==> config.mk <==
export PLATFORM = asap7
export DESIGN_NAME = rs232_dce_rx_flat
export DESIGN_NICKNAME = d
export VERILOG_FILES = /design/src/rtl/rs232_pkg.sv /design/src/rtl/rs232_dce_rx_if.sv /design/src/rtl/rs232_rx_fifo.sv /design/src/rtl/rs232_dce_rx.sv /design/src/flat_wrapper.sv
export SDC_FILE = /design/constraint.sdc
export NUM_CORES = 1
export LEC_CHECK = 0
export BUFFER_PORTS_ARGS = -buffer_cell BUFx3_ASAP7_75t_R
export CAP_MARGIN = 0
export CORE_AREA = 0.8 0.8 15.5 15.7
export CORNER = BC
export CTS_CLUSTER_SIZE = 25
export DETAILED_ROUTE_END_ITERATION = 8
export DIE_AREA = 0 0 16.3 16.5
export PLACE_DENSITY_LB_ADDON = 0.12
export SYNTH_ARGS = -nofsm -noshare
export SYNTH_HDL_FRONTEND = slang
export SYNTH_SLANG_ARGS = --single-unit
==> constraint.sdc <==
# times in ps, capacitances in fF
create_clock -name clk -period 330 [get_ports clk]
set_input_delay 16.5 -clock clk [delete_from_list [all_inputs] [get_ports clk]]
set_output_delay 16.5 -clock clk [all_outputs]
set_load 1 [all_outputs]
==> src/rtl/rs232_pkg.sv <==
// rs232_pkg: shared line levels, receiver states and oversampling constants for the rs232 DCE receiver
package rs232_pkg;
  localparam logic MARK = 1'b1;
  localparam logic SPACE = 1'b0;
  localparam int OVERSAMPLE = 16;
  localparam int SAMPLE_POINT = 7;
  typedef enum logic [2:0] {IDLE, START, DATA, PARITY, STOP, BREAK} rx_state_t;
  function automatic int tick_div(input int clk_freq, input int baud_rate);
    int d;
    d = clk_freq / (OVERSAMPLE * baud_rate);
    return d < 1 ? 1 : d;
  endfunction
endpackage

==> src/rtl/rs232_dce_rx_if.sv <==
// rs232_dce_rx_if: valid/ready receive stream; master = receiver (m_data, m_valid out, m_ready in), slave = consumer
interface rs232_dce_rx_if #(parameter int DATA_WIDTH = 8);
  logic [DATA_WIDTH-1:0] m_data;
  logic m_valid;
  logic m_ready;
  modport master (output m_data, m_valid, input m_ready);
  modport slave (input m_data, m_valid, output m_ready);
endinterface

==> src/rtl/rs232_rx_fifo.sv <==
// rs232_rx_fifo: synchronous receive FIFO with occupancy count
//   clk, rst_n       clock, async active-low reset
//   push, wdata      write request (accepted when not full, or when full and popping)
//   pop              read request (ignored when empty)
//   rdata            head word; holds the last popped word while empty
//   count            entries stored, 0..DEPTH
module rs232_rx_fifo #(
  parameter int DW = 8,
  parameter int DEPTH = 16,
  localparam int AW = $clog2(DEPTH),
  localparam int CW = AW + 1
) (
  input  logic          clk,
  input  logic          rst_n,
  input  logic          push,
  input  logic [DW-1:0] wdata,
  input  logic          pop,
  output logic [DW-1:0] rdata,
  output logic [CW-1:0] count
);
  logic [DW-1:0] mem [DEPTH];
  logic [AW-1:0] wr_ptr, rd_ptr;
  logic [DW-1:0] last;
  logic wr, rd;
  assign rd = pop && count != '0;
  assign wr = push && (count != CW'(DEPTH) || rd);
  assign rdata = count != '0 ? mem[rd_ptr] : last;
  always_ff @(posedge clk)
    if (wr) mem[wr_ptr] <= wdata;
  always_ff @(posedge clk or negedge rst_n)
    if (!rst_n) begin
      wr_ptr <= '0;
      rd_ptr <= '0;
      count <= '0;
      last <= '0;
    end else begin
      if (wr) wr_ptr <= wr_ptr + AW'(1);
      if (rd) begin
        rd_ptr <= rd_ptr + AW'(1);
        last <= mem[rd_ptr];
      end
      count <= count + CW'(wr) - CW'(rd);
    end
endmodule

==> src/rtl/rs232_dce_rx.sv <==
// rs232_dce_rx: DCE-side rs232 receiver; deserialises txd into a FIFO-backed valid/ready stream and drives cts/dsr/dcd
//   clk, rst_n           clock, async active-low reset
//   txd, rts, dtr        DTE line inputs (synchronised internally)
//   rxd                  DCE-to-DTE line, held MARK
//   cts, dsr, dcd        registered handshake outputs
//   frame_err            1-cycle pulse on a SPACE stop bit
//   overrun_err          1-cycle pulse when a word completes into a full FIFO
//   parity_err           1-cycle pulse on even-parity mismatch (only with RS232_PARITY_EN)
//   m                    receive stream (rs232_dce_rx_if.master)
// Build option RS232_PARITY_EN adds one even-parity bit per frame.
module rs232_dce_rx
  import rs232_pkg::*;
#(
  parameter int CLK_FREQ = 50_000_000,
  parameter int BAUD_RATE = 115_200,
  parameter int DATA_WIDTH = 8,
  parameter int STOP_WIDTH = 1,
  parameter int FIFO_DEPTH = 16,
  parameter int CTS_HEADROOM = 4
) (
  input  logic clk,
  input  logic rst_n,
  input  logic txd,
  input  logic rts,
  input  logic dtr,
  output logic rxd,
  output logic cts,
  output logic dsr,
  output logic dcd,
  output logic frame_err,
  output logic overrun_err,
`ifdef RS232_PARITY_EN
  output logic parity_err,
`endif
  rs232_dce_rx_if.master m
);
  localparam int TICK_DIV = tick_div(CLK_FREQ, BAUD_RATE);
  localparam int TW = $clog2(TICK_DIV) + 1;
  localparam int CW = $clog2(FIFO_DEPTH) + 1;
  localparam int BW = $clog2(DATA_WIDTH) + 1;
  logic [1:0] txd_q, rts_q, dtr_q;
  logic txd_s;
  logic [TW-1:0] tick_cnt;
  logic tick, sample, bit_end, push, pop, full, par_bad, stop_idx;
  logic [3:0] samp;
  logic [BW-1:0] bit_idx;
  logic [DATA_WIDTH-1:0] sh, rdata;
  logic [CW-1:0] count;
  rx_state_t state;
  assign txd_s = txd_q[1];
  assign rxd = MARK;
  assign tick = tick_cnt == TW'(TICK_DIV - 1);
  assign sample = tick && samp == 4'(SAMPLE_POINT);
  assign bit_end = tick && samp == 4'(OVERSAMPLE - 1);
  assign push = state == STOP && sample && txd_s == MARK && stop_idx == 1'(STOP_WIDTH - 1) && !par_bad;
  assign pop = m.m_valid && m.m_ready;
  assign full = count == CW'(FIFO_DEPTH);
  assign m.m_valid = count != '0;
  assign m.m_data = rdata;
  always_ff @(posedge clk or negedge rst_n)
    if (!rst_n) begin
      txd_q <= 2'b11;
      rts_q <= 2'b00;
      dtr_q <= 2'b00;
    end else begin
      txd_q <= {txd_q[0], txd};
      rts_q <= {rts_q[0], rts};
      dtr_q <= {dtr_q[0], dtr};
    end
  // Re-phase the oversampling tick to the start edge so sample 7 lands mid-bit.
  always_ff @(posedge clk or negedge rst_n)
    if (!rst_n) tick_cnt <= '0;
    else tick_cnt <= (state == IDLE && txd_s == SPACE) || tick ? '0 : tick_cnt + TW'(1);
  always_ff @(posedge clk or negedge rst_n)
    if (!rst_n) begin
      state <= IDLE;
      samp <= '0;
      bit_idx <= '0;
      stop_idx <= 1'b0;
      sh <= '0;
      frame_err <= 1'b0;
`ifdef RS232_PARITY_EN
      parity_err <= 1'b0;
      par_bad <= 1'b0;
`endif
    end else begin
      frame_err <= 1'b0;
`ifdef RS232_PARITY_EN
      parity_err <= 1'b0;
`endif
      if (tick) samp <= samp + 4'd1;
      case (state)
        IDLE:
          if (txd_s == SPACE) begin
            state <= START;
            samp <= '0;
`ifdef RS232_PARITY_EN
            par_bad <= 1'b0;
`endif
          end
        START:
          if (sample && txd_s == MARK) state <= IDLE;
          else if (bit_end) begin
            state <= DATA;
            bit_idx <= '0;
          end
        DATA: begin
          if (sample) sh <= {txd_s, sh[DATA_WIDTH-1:1]};
          if (bit_end) begin
            bit_idx <= bit_idx + BW'(1);
            stop_idx <= 1'b0;
`ifdef RS232_PARITY_EN
            if (bit_idx == BW'(DATA_WIDTH - 1)) state <= PARITY;
`else
            if (bit_idx == BW'(DATA_WIDTH - 1)) state <= STOP;
`endif
          end
        end
`ifdef RS232_PARITY_EN
        PARITY: begin
          if (sample) begin
            par_bad <= (^sh) != txd_s;
            parity_err <= (^sh) != txd_s;
          end
          if (bit_end) state <= STOP;
        end
`endif
        // Leaving at the last stop sample lets a back-to-back start edge be seen in time.
        STOP:
          if (sample) begin
            if (txd_s == SPACE) begin
              frame_err <= 1'b1;
              state <= BREAK;
            end else if (stop_idx == 1'(STOP_WIDTH - 1)) state <= IDLE;
            else stop_idx <= 1'b1;
          end
        BREAK:
          if (txd_s == MARK) state <= IDLE;
        default: state <= IDLE;
      endcase
    end
`ifndef RS232_PARITY_EN
  assign par_bad = 1'b0;
`endif
  always_ff @(posedge clk or negedge rst_n)
    if (!rst_n) begin
      cts <= 1'b0;
      dsr <= 1'b0;
      dcd <= 1'b0;
      overrun_err <= 1'b0;
    end else begin
      cts <= rts_q[1] && count < CW'(FIFO_DEPTH - CTS_HEADROOM);
      dsr <= 1'b1;
      dcd <= dtr_q[1];
      overrun_err <= push && full && !pop;
    end
  rs232_rx_fifo #(.DW(DATA_WIDTH), .DEPTH(FIFO_DEPTH)) u_fifo (
    .clk(clk),
    .rst_n(rst_n),
    .push(push),
    .wdata(sh),
    .pop(pop),
    .rdata(rdata),
    .count(count)
  );
endmodule

==> src/flat_wrapper.sv <==
// flat-port wrapper written by rule: the top's interface ports become plain ports
module rs232_dce_rx_flat import rs232_pkg::*;
#(
  parameter int CLK_FREQ = 50_000_000,
  parameter int BAUD_RATE = 115_200,
  parameter int DATA_WIDTH = 8,
  parameter int STOP_WIDTH = 1,
  parameter int FIFO_DEPTH = 16,
  parameter int CTS_HEADROOM = 4
)
  (clk, rst_n, txd, rts, dtr, rxd, cts, dsr, dcd, frame_err, overrun_err, m_m_data, m_m_valid, m_m_ready);
  rs232_dce_rx_if #(.DATA_WIDTH(DATA_WIDTH)) m_i ();
  input  logic clk;
  input  logic rst_n;
  input  logic txd;
  input  logic rts;
  input  logic dtr;
  output logic rxd;
  output logic cts;
  output logic dsr;
  output logic dcd;
  output logic frame_err;
  output logic overrun_err;
  output wire logic [$bits(m_i.m_data)-1:0] m_m_data;
  output wire logic [$bits(m_i.m_valid)-1:0] m_m_valid;
  input wire logic [$bits(m_i.m_ready)-1:0] m_m_ready;
  assign m_m_data = m_i.m_data;
  assign m_m_valid = m_i.m_valid;
  assign m_i.m_ready = m_m_ready;
  rs232_dce_rx #(.CLK_FREQ(CLK_FREQ), .BAUD_RATE(BAUD_RATE), .DATA_WIDTH(DATA_WIDTH), .STOP_WIDTH(STOP_WIDTH), .FIFO_DEPTH(FIFO_DEPTH), .CTS_HEADROOM(CTS_HEADROOM)) u_core (.clk(clk), .rst_n(rst_n), .txd(txd), .rts(rts), .dtr(dtr), .rxd(rxd), .cts(cts), .dsr(dsr), .dcd(dcd), .frame_err(frame_err), .overrun_err(overrun_err), .m(m_i));
endmodule
Word-level counts from Yosys, hierarchy flattened --
Memories as Yosys holds them, arrays and structs flattened. Index checks and enable logic that the tools add are counted.
Operators by class: add/subtract/negate cells 7, multipliers 0, divide/modulo/power cells 0, magnitude comparators 1, eq/ne operators 20, shifts and indexed selects 0, muxes and demuxes 29, bitwise logic cells 2, reduce and logical (&&, ||, !) cells 24
Operator list (number):
- $mux 3 | 9
- $mux 4 | 6
- $add 4x1->4 const B | 4
- $pmux 3 s5 | 1
- $logic_and 1x1->1 | 13
- $ne 2x1->1 const B | 6
- $mux 1 | 9
- $eq 4x3->1 const B | 2
- $mux 8 | 1
- $pmux 4 s2 | 1
- $reduce_and 4->1 | 2
- $reduce_and 7->1 | 1
- $add 6x1->6 const B | 1
- $eq 3x3->1 const B | 2
- $eq 6x5->1 const B | 1
- $mux 6 | 1
- $add 5x1->5 | 1
- $eq 5x5->1 const B | 1
- $lt 5x4->1 const B | 1
- $ne 5x5->1 const B | 1
- $reduce_bool 5->1 | 1
- $sub 5x1->5 | 1
- $eq 4x4->1 const B | 1
- $ne 2x2->1 const B | 2
- other kinds (11) | 14
Storage, ports and cells: register bits after elaboration 58, latch bits 0, RAM bits 128, bits in read-only memories 0, input bits 6, output and inout bits 15, memories 1
Memories:
- u_core.u_fifo.mem | depth 16, width 8, read ports 1, clocked after Yosys merged registers in 0, write ports 1, line rs232_rx_fifo.sv:21 | logic [DW-1:0] mem [DEPTH];

Longest topological paths before layout --
Gate-level depths: netlist (run 1).
word-level depth 8, gate-level depth with buffers 12, gate-level depth less buffers 12

Cells and area by module --
From an unflattened synthesis (run 1), not the netlist that was laid out.
Unflattened totals: cell total of the unflattened synthesis 941, area, all modules 130.987 um2
By module, submodules not included:
- rs232_rx_fifo | times used 1, cells an instance 775, area an instance 106.274 um2
- rs232_dce_rx | times used 1, cells an instance 166, area an instance 24.713 um2

Worst setup path after synthesis (run 1) --
OpenSTA, ideal clock, no wires.
path kind flip-flop to flip-flop, from reg u_core.tick_cnt[3], to reg u_core.u_fifo.count[4], setup time 14.7 ps, arrival 281.1 ps, path slack 34.2 ps, cell stages (with the launch flop) 13, cells stage by stage DFFASRHQNx1 > OR2x2 > OR4x1 > BUFx2 > OR3x4 > AND2x2 > AOI21x1 > OR2x2 > FAx1 > INVx1 > OR4x1 > OA21x2 > XNOR2x2
On the way: longest elaborated chain between the ends 8
Ends and longest elaborated chain:
- start, declared | line rs232_dce_rx.sv:43 | logic [TW-1:0] tick_cnt;
- start signal, assigned | line rs232_dce_rx.sv:73 | else tick_cnt <= (state == IDLE && txd_s == SPACE) || tick ? '0 : tick_cnt + TW'(1);
- $eq 6x5->1 | line rs232_dce_rx.sv:52 | assign tick = tick_cnt == TW'(TICK_DIV - 1);
- $logic_and 1x1->1 | line rs232_dce_rx.sv:53 | assign sample = tick && samp == 4'(SAMPLE_POINT);
- $logic_and 1x1->1 (3 in series) | line rs232_dce_rx.sv:55 | assign push = state == STOP && sample && txd_s == MARK && stop_idx == 1'(STOP_WIDTH - 1) && !par_bad;
- $logic_and 1x1->1 | line rs232_rx_fifo.sv:26 | assign wr = push && (count != CW'(DEPTH) || rd);
- $add 5x1->5 | line rs232_rx_fifo.sv:42 | count <= count + CW'(wr) - CW'(rd);
- $sub 5x1->5 | line rs232_rx_fifo.sv:42
- end signal, assigned | line rs232_rx_fifo.sv:42
- end, declared | line rs232_rx_fifo.sv:19 | output logic [CW-1:0] count
Every way passes these cells. A chain may end at the register's enable or synchronous reset.

Worst setup path in the final report (run 1) --
from reg u_core.u_fifo.rd_ptr[0], to out m_m_data[3]
On the way: longest elaborated chain between the ends 2
Ends and longest elaborated chain:
- start, declared | line rs232_rx_fifo.sv:22 | logic [AW-1:0] wr_ptr, rd_ptr;
- start signal, assigned | line rs232_rx_fifo.sv:39 | rd_ptr <= rd_ptr + AW'(1);
- $mem_v2 16x8
- $mux 8 | line rs232_rx_fifo.sv:27 | assign rdata = count != '0 ? mem[rd_ptr] : last;
- end, declared | line flat_wrapper.sv:24 | output wire logic [$bits(m_i.m_data)-1:0] m_m_data;
Every way passes these cells.

==> qor.yml, run 1 <==
wirelength_microns: 2480
ys_ff_latch: 185
synthArstFlopShare_pct: 30.8
initial_core_util_pct: 60.5
syn_avg_cell_area_sq_um: 0.140
post_drt_wl_per_cell_microns: 2.17
grt_first_pass_wirelength_microns: 3950
ctsRootBufferMaster: "BUFx4"
synthFlopType: "DFFHQNx1"
clk_latency_ps: 64
first_global_vias: 7684
ys_warn_count: 1
min-delay-start: "m_m_ready"
tritoncts: "done"
track_usage_pct: 11.7
io_pins: 21
grt-ovfl-total: 0
rows: 55
die_width_microns: 16.3
via_per_inst: 7.46
fin_util_pct: 66.3
cp-start-kind: "flip-flop"
rr_worst_depth: 11
crit_path_start: "u_core.u_fifo.rd_ptr[0]"
hpwl_microns: 1710
areaGrowthSynthToFinish_pct: 9.58
hold_path_class: "in -> reg"
vias: 8543
io_buffer_count: 19
layoutNonFillerInstCount: 1145
r2r_setup_slack_ps: 26
status: "complete, no violations"
max_freq_mhz: 3080
drive_gt1_share_pct: 37.6
ys_types: 36
grt_start_max_net_pins: 56
dr.pass1.iters: 4
min_period_over_period_pct: 98.2
setup_violations: 0
fin_skew_ps: 4.70
cp_data_arrival_time_ps: 308
p_per_area_nw_per_um2: 16500
tightest_slew_ps: 198
end_kind: "output port"
clkTransAtPathRegs_ps: 15
cts_num_sinks: 185
slew_violations: 0
nNetsFinal: 1029
maxSlewHeadroom_pct: 38.0
synthCells: 942
first_iter_violations: 203
leakage_nw: 94.4
die_h_microns: 16.5
post-place-cells: 1090
cts.path.max_buffers: 2
cts_buffers: 17
whs_endpoint: "u_core.u_fifo.last[4]"
hold_depth: 4
ant_nets: 0
final_hold_viol_count: 0
path_class: "reg -> out"
htreeDepth: 4
worstPathRequired_ps: 314
r2r-start: "u_core.tick_cnt[3]"
syn_area_sq_um: 132
antenna_cells: 0
period_needed_ps: 324
fin_setup_tns_ps: 0
ys_seq_area_share_pct: 44.7
place.gp.congestion: 0.586
drc: 0
design.core.area_sq_um: 218
reg2reg_to: "u_core.u_fifo.count[4]"
max_cap_viol_count: 0
fp.dieArea_sq_um: 269
worstPathMaxFanout: 26
rsz0062_at_grt: "no"
vdd_drop_max_v: 0.00683
-- routing by layer --
| metal | vias up | wire length (microns) | track usage [%] |
|---|---|---|---|
| M7 | - | 0 | 0 |
| M6 | 0 | 0 | 0 |
| M5 | 0 | 22 | 1.80 |
| M4 | 29 | 211 | 2.60 |
| M3 | 409 | 1250 | 24.1 |
| M2 | 4809 | 997 | 28.8 |
| M1 | 3296 | - | - |
-- state kept, by name (all words and copies together) (netlist names) --
name and count:
u_core.u_fifo.mem 128, u_core.sh 8, u_core.u_fifo.last 8, u_core.tick_cnt 6, u_core.u_fifo.count 5, u_core.bit_idx 4
u_core.samp 4, u_core.u_fifo.rd_ptr 4, u_core.u_fifo.wr_ptr 4, u_core.state 3, u_core.dtr_q 2, u_core.rts_q 2
u_core.txd_q 2, u_core.cts 1, u_core.dcd 1, u_core.dsr 1, u_core.frame_err 1, u_core.overrun_err 1
-- placed cells by master, fill, tap and decap left out, types with 2 or more instances in the layout --
cell type,netlist,routed
AND2x2,174,174
AOI21x1,137,137
DFFHQNx1,128,128
TIEHIx1,1,59
DFFASRHQNx1,57,57
INVx1,57,56
AO21x1,49,49
NAND2x1,41,41
BUFx3,2,36
OA211x2,30,30
AND3x1,27,27
OR2x2,24,24
OR3x1,23,23
OA21x2,23,23
BUFx2,51,23
OAI21x1,16,16
BUFx10,0,16
OR4x1,13,13
OR4x2,12,12
XNOR2x2,11,11
NOR2x1,10,10
AO221x1,9,9
NOR2x2,9,9
AO22x1,8,8
XOR2x2,4,4
AND5x1,4,4
INVx5,0,4
OR3x4,3,3
OA222x2,3,3
OAI22x1,3,3
INVx6,0,3
INVx2,0,2
NOR3x1,2,2
BUFx4,0,2
BUFx24,0,2
CKINVDCx6p67,0,2
-- cell type report --
cell class | count | area (sq um)
flip-flops and latches | 185 | 58.9
inverters | 57 | 2.51
well taps | 110 | 3.21
repair buffers | 61 | 5.09
multi-input cells | 641 | 65.9
tie cells | 59 | 2.58
clock buffers | 21 | 4.58
fillers | 1136 | 73.5
clock inverters | 11 | 1.84
-- where the power goes --
part | internal, mW | leakage (nW) | switching, mW
Clock | 0.422 | 5.40 | 0.353
Sequential | 0.842 | 22.3 | 0.0486
Combinational | 0.365 | 66.8 | 0.354
-- through the flow --
| stage | total power, mW | hold slack (ps) | cell area (sq um) | worst slack (ps) |
|---|---|---|---|---|
| after floorplan | 1.50 | -9.29 | 135 | 34.3 |
| after global placement | 1.62 | 16.7 | 136 | 35.3 |
| after detailed placement | 1.62 | 16.7 | 136 | 30.4 |
| after CTS | 2.39 | 4.86 | 145 | 3.84 |
| after global routing | 2.45 | 4.30 | 145 | 1.09 |
| final | 2.38 | 5.96 | 145 | 5.83 |
-- logic make-up after synthesis --
group	synth area share (%)
other	0.0331
adder cells (fa/ha/maj)	0.155
flip-flops	44.7
XOR/XNOR	1.82
AO/OA/AOI/OAI	23.8
buffers and inverters	5.39
AND/OR/NAND/NOR	24.1
-- worst max path at each step --
stage | end | slack [ps]
after floorplan | u_core.u_fifo.count[4] | 34
after CTS | m_m_data[2] | 4
final | m_m_data[3] | 6
after global placement | u_core.u_fifo.count[4] | 35
after global routing | m_m_data[3] | 1
after detailed placement | u_core.u_fifo.count[4] | 30
-- critical path, cell delays in order, from the launching register on --
cell,delay [ps]
DFFASRHQNx1,46
BUFx6f,20
INVx1,14
BUFx4f,22
OA211x2,32
AO21x1,18
AO221x1,27
OAI21x1,13
OA21x2,20
BUFx3,12
-- what timing repair did --
item,in CTS,in global routing
setup endpoints to repair,2,8
hold buffers,23,0
gates resized for setup,1,4
setup buffers,0,0
hold endpoints to repair,66,0
-- Yosys cell counts (24+ instances only) --
master | instances | share of area (%)
OA211x2 | 30 | 2.7
AND3x1 | 27 | 1.8
DFFASRHQNx1 | 57 | 16
AO21x1 | 49 | 3.2
AOI21x1 | 137 | 12
DFFHQNx1 | 128 | 28
INVx1 | 57 | 1.9
BUFx2 | 51 | 2.8
NAND2x1 | 41 | 2.7
OR2x2 | 24 | 1.6
AND2x2 | 174 | 12
Note: power is estimated with default switching activity, not from simulation.
==> run 2: changes to the inputs <==
- clock period: 330 -> 336 ps (I/O delays scaled with it)
==> run 2 against run 1 <==
Count of clock-buffer cells in the layout decreased by 1. Clock skew up 1.1 ps. Setup slack improved by 4.7 ps. Cell count decreased by 0.35%. Critical endpoint is now m_m_data[2]. Largest power group unchanged.
==> qor.yml, run 2 (same netlist as run 1, synthesis figures left out) <==
largest_reg_flops: 128  # unchanged
hpwl_microns: 1710  # +0.11%
combPwrFrac_pct: 31.4  # +1.3 points
rows: 55  # unchanged
dr.pass1.iters: 4  # unchanged
final_hold_viol_count: 0  # unchanged
max_cap_viol_count: 0  # unchanged
reg_top3: "u_core.u_fifo.mem (128), u_core.sh (8), u_core.u_fifo.last (8)"
post-place-ws_ps: 35.4  # +5.01 ps
place.gp.congestion: 0.577  # -1.6%
leakage_nw: 93.0  # -1.5%
r2r-start: "u_core.tick_cnt[3]"
fin_skew_ps: 5.80  # +1.10 ps
htreeDepth: 4  # unchanged
hold_path_class: "in -> async"
vias: 8510  # -0.39%
status: "complete, no violations"
dr_wl_m4_microns: 202  # -4.3%
cts_num_sinks: 185  # unchanged
fp.dieArea_sq_um: 269  # unchanged
track_usage_pct: 11.8  # +0.040 points
p_sw_mw: 0.728  # -3.5%
post-cts-setup-buffers: 0  # unchanged
max_freq_mhz: 3070
top_register: "u_core.u_fifo.mem"
ctsRootBufferMaster: "BUFx4"
slew_violations: 0  # unchanged
grt_first_pass_wirelength_microns: 3950  # +0.15%
nNetsFinal: 1025  # -0.39%
die_width_microns: 16.3  # unchanged
worstPathRequired_ps: 319  # +6 ps
worstPathMaxFanout: 11  # -58%
setup_ws_ps: 10.6  # +4.73 ps
via_per_inst: 7.46  # about the same
end_kind: "output port"
io_buffer_count: 19  # unchanged
p_per_area_nw_per_um2: 15600  # -5.1%
clkPwrFrac_pct: 29.5  # -3.0 points
p_total_mw: 2.25  # -5.8%
post-place-cells: 1087  # -0.28%
cts.path.max_buffers: 2  # unchanged
die_h_microns: 16.5  # unchanged
grt-ovfl-total: 0  # unchanged
reg2reg_to: "u_core.u_fifo.count[4]"
final_cell_mix: "174 x AND2x2, 137 x AOI21x1, 128 x DFFHQNx1"
drive_gt1_share_pct: 37.3  # -0.24 points
design.core.area_sq_um: 218  # unchanged
rr_worst_depth: 11  # unchanged
fin_setup_tns_ps: 0  # unchanged
swShare_pct: 32.4  # +0.76 points
pwr-share-seq_pct: 39.0  # +1.6 points
wirelength_m2_microns: 1030  # +3.3%
cp_data_arrival_time_ps: 309  # about the same
p_int_mw: 1.52  # -6.8%
setup_violations: 0  # unchanged
first_global_vias: 7445  # -3.1%
clkTransAtPathRegs_ps: 15  # about the same
period_needed_ps: 325
m3_length_microns: 1220  # -2.6%
layoutNonFillerInstCount: 1141  # -0.35%
io_pins: 21  # unchanged
vdd_drop_max_v: 0.00788  # +15%
first_iter_violations: 167  # -18%
grt_start_max_net_pins: 56  # unchanged
ant_nets: 0  # unchanged
cp-start-kind: "flip-flop"
final_common_cell: "AND2x2"
post_drt_wl_per_cell_microns: 2.18  # +0.39%
antenna_cells: 0  # unchanged
min_period_over_period_pct: 96.9
clk_latency_ps: 64  # about the same
r2r_setup_slack_ps: 35  # +9 ps
areaGrowthSynthToFinish_pct: 8.81
drc: 0  # unchanged
cts_buffers: 17  # unchanged
holdWs_ps: 1.36  # -4.60 ps
initial_core_util_pct: 60.5  # unchanged
wirelength_microns: 2480  # about the same
tightest_slew_ps: 218  # +19.2 ps
maxSlewHeadroom_pct: 32.0  # -6.0 points
tritoncts: "done"
path_class: "reg -> out"
==> run 2: cell types whose count changed in the layout (fill, tap and decap cells not counted), sizes merged <==
cell     change
CKINVDC      +1
BUF          -5
==> run 2: worst max-delay path, stage by stage (launching register included) <==
cell and delay (ps):
DFFASRHQNx1 71, INVx1 40, AND2x2 35, AO22x1 26, OR4x1 30, OAI21x1 9, OA21x2 20, BUFx3 12
==> run 2: what timing repair did <==
action                                 4_1_cts  5_1_grt
hold buffers                                22        0
resized for setup                            0        4
endpoints found under the hold margin       66        0
setup endpoints to repair                    0        5
==> run 2: metrics by stage <==
stage / util (%) / cell area (sq um)
final: 65.8 / 144
after global routing: 65.8 / 144
after CTS: 65.8 / 144
after detailed placement: 62.5 / 136
after global placement: 62.5 / 136
after floorplan: - / 135
==> run 2: how the worst max path moves through the flow <==
stage / start / end / slack [ps] / cells past startpoint
global placement: u_core.tick_cnt[3] / u_core.u_fifo.count[4] / 42 / 11
floorplan: u_core.tick_cnt[3] / u_core.u_fifo.count[4] / 40 / 12
detailed placement: u_core.tick_cnt[3] / u_core.u_fifo.count[4] / 35 / 11
CTS: u_core.u_fifo.rd_ptr[1] / m_m_data[2] / 3 / 8
finish: u_core.u_fifo.rd_ptr[2] / m_m_data[2] / 11 / 7
global route: u_core.u_fifo.rd_ptr[0] / m_m_data[7] / -0.2 / 9
==> run 2: cell type report <==
class                      instances  area (sq um)
fill                            1138          74.5
multi-input combinational        641          65.9
sequential                       185          58.9
timing repair buffer              57          4.81
clock buffer                      20          3.75
tap                              110          3.21
tie                               59          2.58
inverter                          57          2.51
clock inverter                    12          1.92
==> run 2: routing by layer <==
layer  GRT usage, %  part of all wire [%]
M4             2.02                   8.1
M3             23.4                    49
M7                0                     0
M5             2.19                   1.2
M6                0                     0
M2             30.1                    41
==> run 2: power by group through the flow <==
| stage | registers (mW) | clock network, mW | logic [mW] |
|---|---|---|---|
| after floorplan | 0.882 | 0 | 0.590 |
| after global placement | 0.902 | 0 | 0.696 |
| after detailed placement | 0.902 | 0 | 0.698 |
| after CTS | 0.877 | 0.667 | 0.705 |
| after global routing | 0.879 | 0.691 | 0.739 |
| final | 0.877 | 0.663 | 0.706 |
==> run 3: changes to the inputs <==
==> constraint.sdc (replaced) <==
# times in ps, capacitances in fF
create_clock -name clk -period 336 [get_ports clk]
set_input_delay 50.4 -clock clk [delete_from_list [all_inputs] [get_ports clk]]
set_output_delay 50.4 -clock clk [all_outputs]
set_load 1 [all_outputs]
==> run 3 against run 2 <==
Critical endpoint is now m_m_data[7]. Sequential share of layout area down 0.17 points. Critical path type unchanged. Cell count down 0.44%. Setup slack worse by 2.9 ps. Via count about the same. Sequential power down 0.6%. Non-clock buffer count down 5. Critical path depth up 2. Clock skew down 0.58 ps. Maximum frequency down 0.89%.
==> qor.yml, run 3 (same netlist as run 1, synthesis figures left out) <==
hpwl_microns: 1710  # about the same
path_class: "reg -> out"
rr_worst_depth: 11  # unchanged
via_per_inst: 7.49  # +0.48%
grt_first_pass_wirelength_microns: 3940  # -0.23%
cts.path.max_buffers: 2  # unchanged
initial_core_util_pct: 60.5  # unchanged
post_drt_wl_per_cell_microns: 2.24  # +3.1%
maxSlewHeadroom_pct: 40.0  # +8.1 points
areaGrowthSynthToFinish_pct: 9.25
fp.dieArea_sq_um: 269  # unchanged
final_common_cell: "AND2x2"
worstPathRequired_ps: 286  # -34 ps
vdd_drop_max_v: 0.00604  # -23%
slew_violations: 0  # unchanged
dr.pass1.iters: 3  # -1
r2r-start: "u_core.tick_cnt[3]"
end_kind: "output port"
track_usage_pct: 11.7  # -0.070 points
p_int_mw: 1.70  # +12%
p_total_mw: 2.44  # +8.5%
p_per_area_nw_per_um2: 16900  # +8.1%
final_hold_viol_count: 0  # unchanged
cts_buffers: 17  # unchanged
status: "complete, no violations"
nFillCells: 1141  # +0.26%
r2r_setup_slack_ps: 34  # about the same
worstPathMaxFanout: 8  # -3
clk_latency_ps: 64  # about the same
swShare_pct: 30.2  # -2.2 points
first_global_vias: 7595  # +2.0%
leakage_nw: 94.9  # +2.0%
grt-ovfl-total: 0  # unchanged
tritoncts: "done"
tightest_slew_ps: 192  # -25.8 ps
max_cap_viol_count: 0  # unchanged
fin_skew_ps: 5.22  # -0.580 ps
final_cell_mix: "174 x AND2x2, 137 x AOI21x1, 128 x DFFHQNx1"
rows: 55  # unchanged
largest_reg_flops: 128  # unchanged
cp_data_arrival_time_ps: 278  # -31 ps
clkPwrFrac_pct: 32.6  # +3.1 points
place.gp.congestion: 0.585  # +1.4%
reg2reg_to: "u_core.u_fifo.count[4]"
vias: 8513  # +0.035%
fin_setup_tns_ps: 0  # unchanged
cp-start-kind: "flip-flop"
top_register: "u_core.u_fifo.mem"
slowest_delay_ps: 42  # -29 ps
min_period_over_period_pct: 97.7  # +0.87 points
grt_start_max_net_pins: 58  # +3.6%
io_buffer_count: 19  # unchanged
io_pins: 21  # unchanged
combPwrFrac_pct: 31.6  # +0.2 points
die_h_microns: 16.5  # unchanged
crit_chain: "BUFx6f -> BUFx16f -> OR2x2 -> OA211x2 -> AO21x1 -> AO221x1 -> OAI21x1 -> OA21x2 -> BUFx3"
hold_path_class: "in -> async"
setup_violations: 0  # unchanged
first_iter_violations: 264  # +58%
clkTransAtPathRegs_ps: 15  # about the same
wirelength_microns: 2550  # +2.7%
die_width_microns: 16.3  # unchanged
design.core.area_sq_um: 218  # unchanged
cts_num_sinks: 185  # unchanged
cpMaxStageDelayCell: "DFFASRHQNx1"
reg_top3: "u_core.u_fifo.mem (128), u_core.sh (8), u_core.u_fifo.last (8)"
period_needed_ps: 328  # +2.93 ps
max_freq_mhz: 3050  # -0.89%
p_sw_mw: 0.737  # +1.2%
pwr-share-seq_pct: 35.8  # -3.2 points
drive_gt1_share_pct: 37.1  # -0.21 points
antenna_cells: 0  # unchanged
htreeDepth: 4  # unchanged
drc: 0  # unchanged
ctsRootBufferMaster: "BUFx4"
cp_num_buf_inv: 3  # +1
ant_nets: 0  # unchanged
crit_family: "compound AO/OA/AOI/OAI gates"
nNetsFinal: 1020  # -0.49%
-- run 3: layout make-up --
class	count	area (sq um)	share of cell area, %
multi-input combinational	641	65.9	45.7
sequential	185	58.9	40.9
clock buffer	27	5.55	3.85
timing repair buffer	52	4.99	3.46
tap	110	3.21	2.22
tie	59	2.58	1.79
inverter	57	2.52	1.75
clock inverter	5	0.510	0.354
-- run 3: repair_timing --
action	4_1_cts	5_1_grt
setup endpoints to repair	5	8
resized for setup	4	10
hold endpoints to repair	3	0
cloned	1	4
setup buffers	0	3
pin swaps	0	1
hold buffers	6	0
-- run 3: routing by layer --
layer	part of all wire, %	wire length [microns]	global-route usage, %
M4	8.0	204	2.24
M3	50	1280	23.9
M7	0	0	0
M6	0	0	0
M2	41	1040	29.4
M5	0.75	19	1.63
-- run 3: how the worst max path moves through the flow --
stage / startpoint / endpoint / slack, ps / cells after the start
6_report: u_core.u_fifo.rd_ptr[0] / m_m_data[7] / 8 / 9
3_3_place_gp: u_core.tick_cnt[3] / u_core.u_fifo.count[4] / 41 / 11
5_1_grt: u_core.u_fifo.rd_ptr[0] / m_m_data[7] / -2 / 9
2_1_floorplan: u_core.tick_cnt[3] / u_core.u_fifo.count[4] / 40 / 12
3_5_place_dp: u_core.tick_cnt[3] / u_core.u_fifo.count[4] / 38 / 11
4_1_cts: u_core.u_fifo.rd_ptr[0] / m_m_data[7] / 0.9 / 8
-- run 3: power by group through the flow --
stage / logic, mW / registers (mW) / clock network [mW]
final: 0.770 / 0.872 / 0.795
after global routing: 0.797 / 0.874 / 0.820
after CTS: 0.711 / 0.879 / 0.796
after detailed placement: 0.698 / 0.902 / 0
after global placement: 0.696 / 0.901 / 0
after floorplan: 0.590 / 0.882 / 0
-- run 3: metrics by stage --
step	utilization [%]	setup slack, ps	hold WS [ps]	cells	cell area [sq um]
after global routing	66.1	-1.98	3.58	1136	144
after floorplan	-	40.3	24.6	1000	135
after global placement	62.6	40.8	31.0	1090	136
after CTS	65.6	0.939	5.51	1129	143
after detailed placement	62.6	38.2	31.5	1090	136
final	66.1	7.64	6.02	1136	144
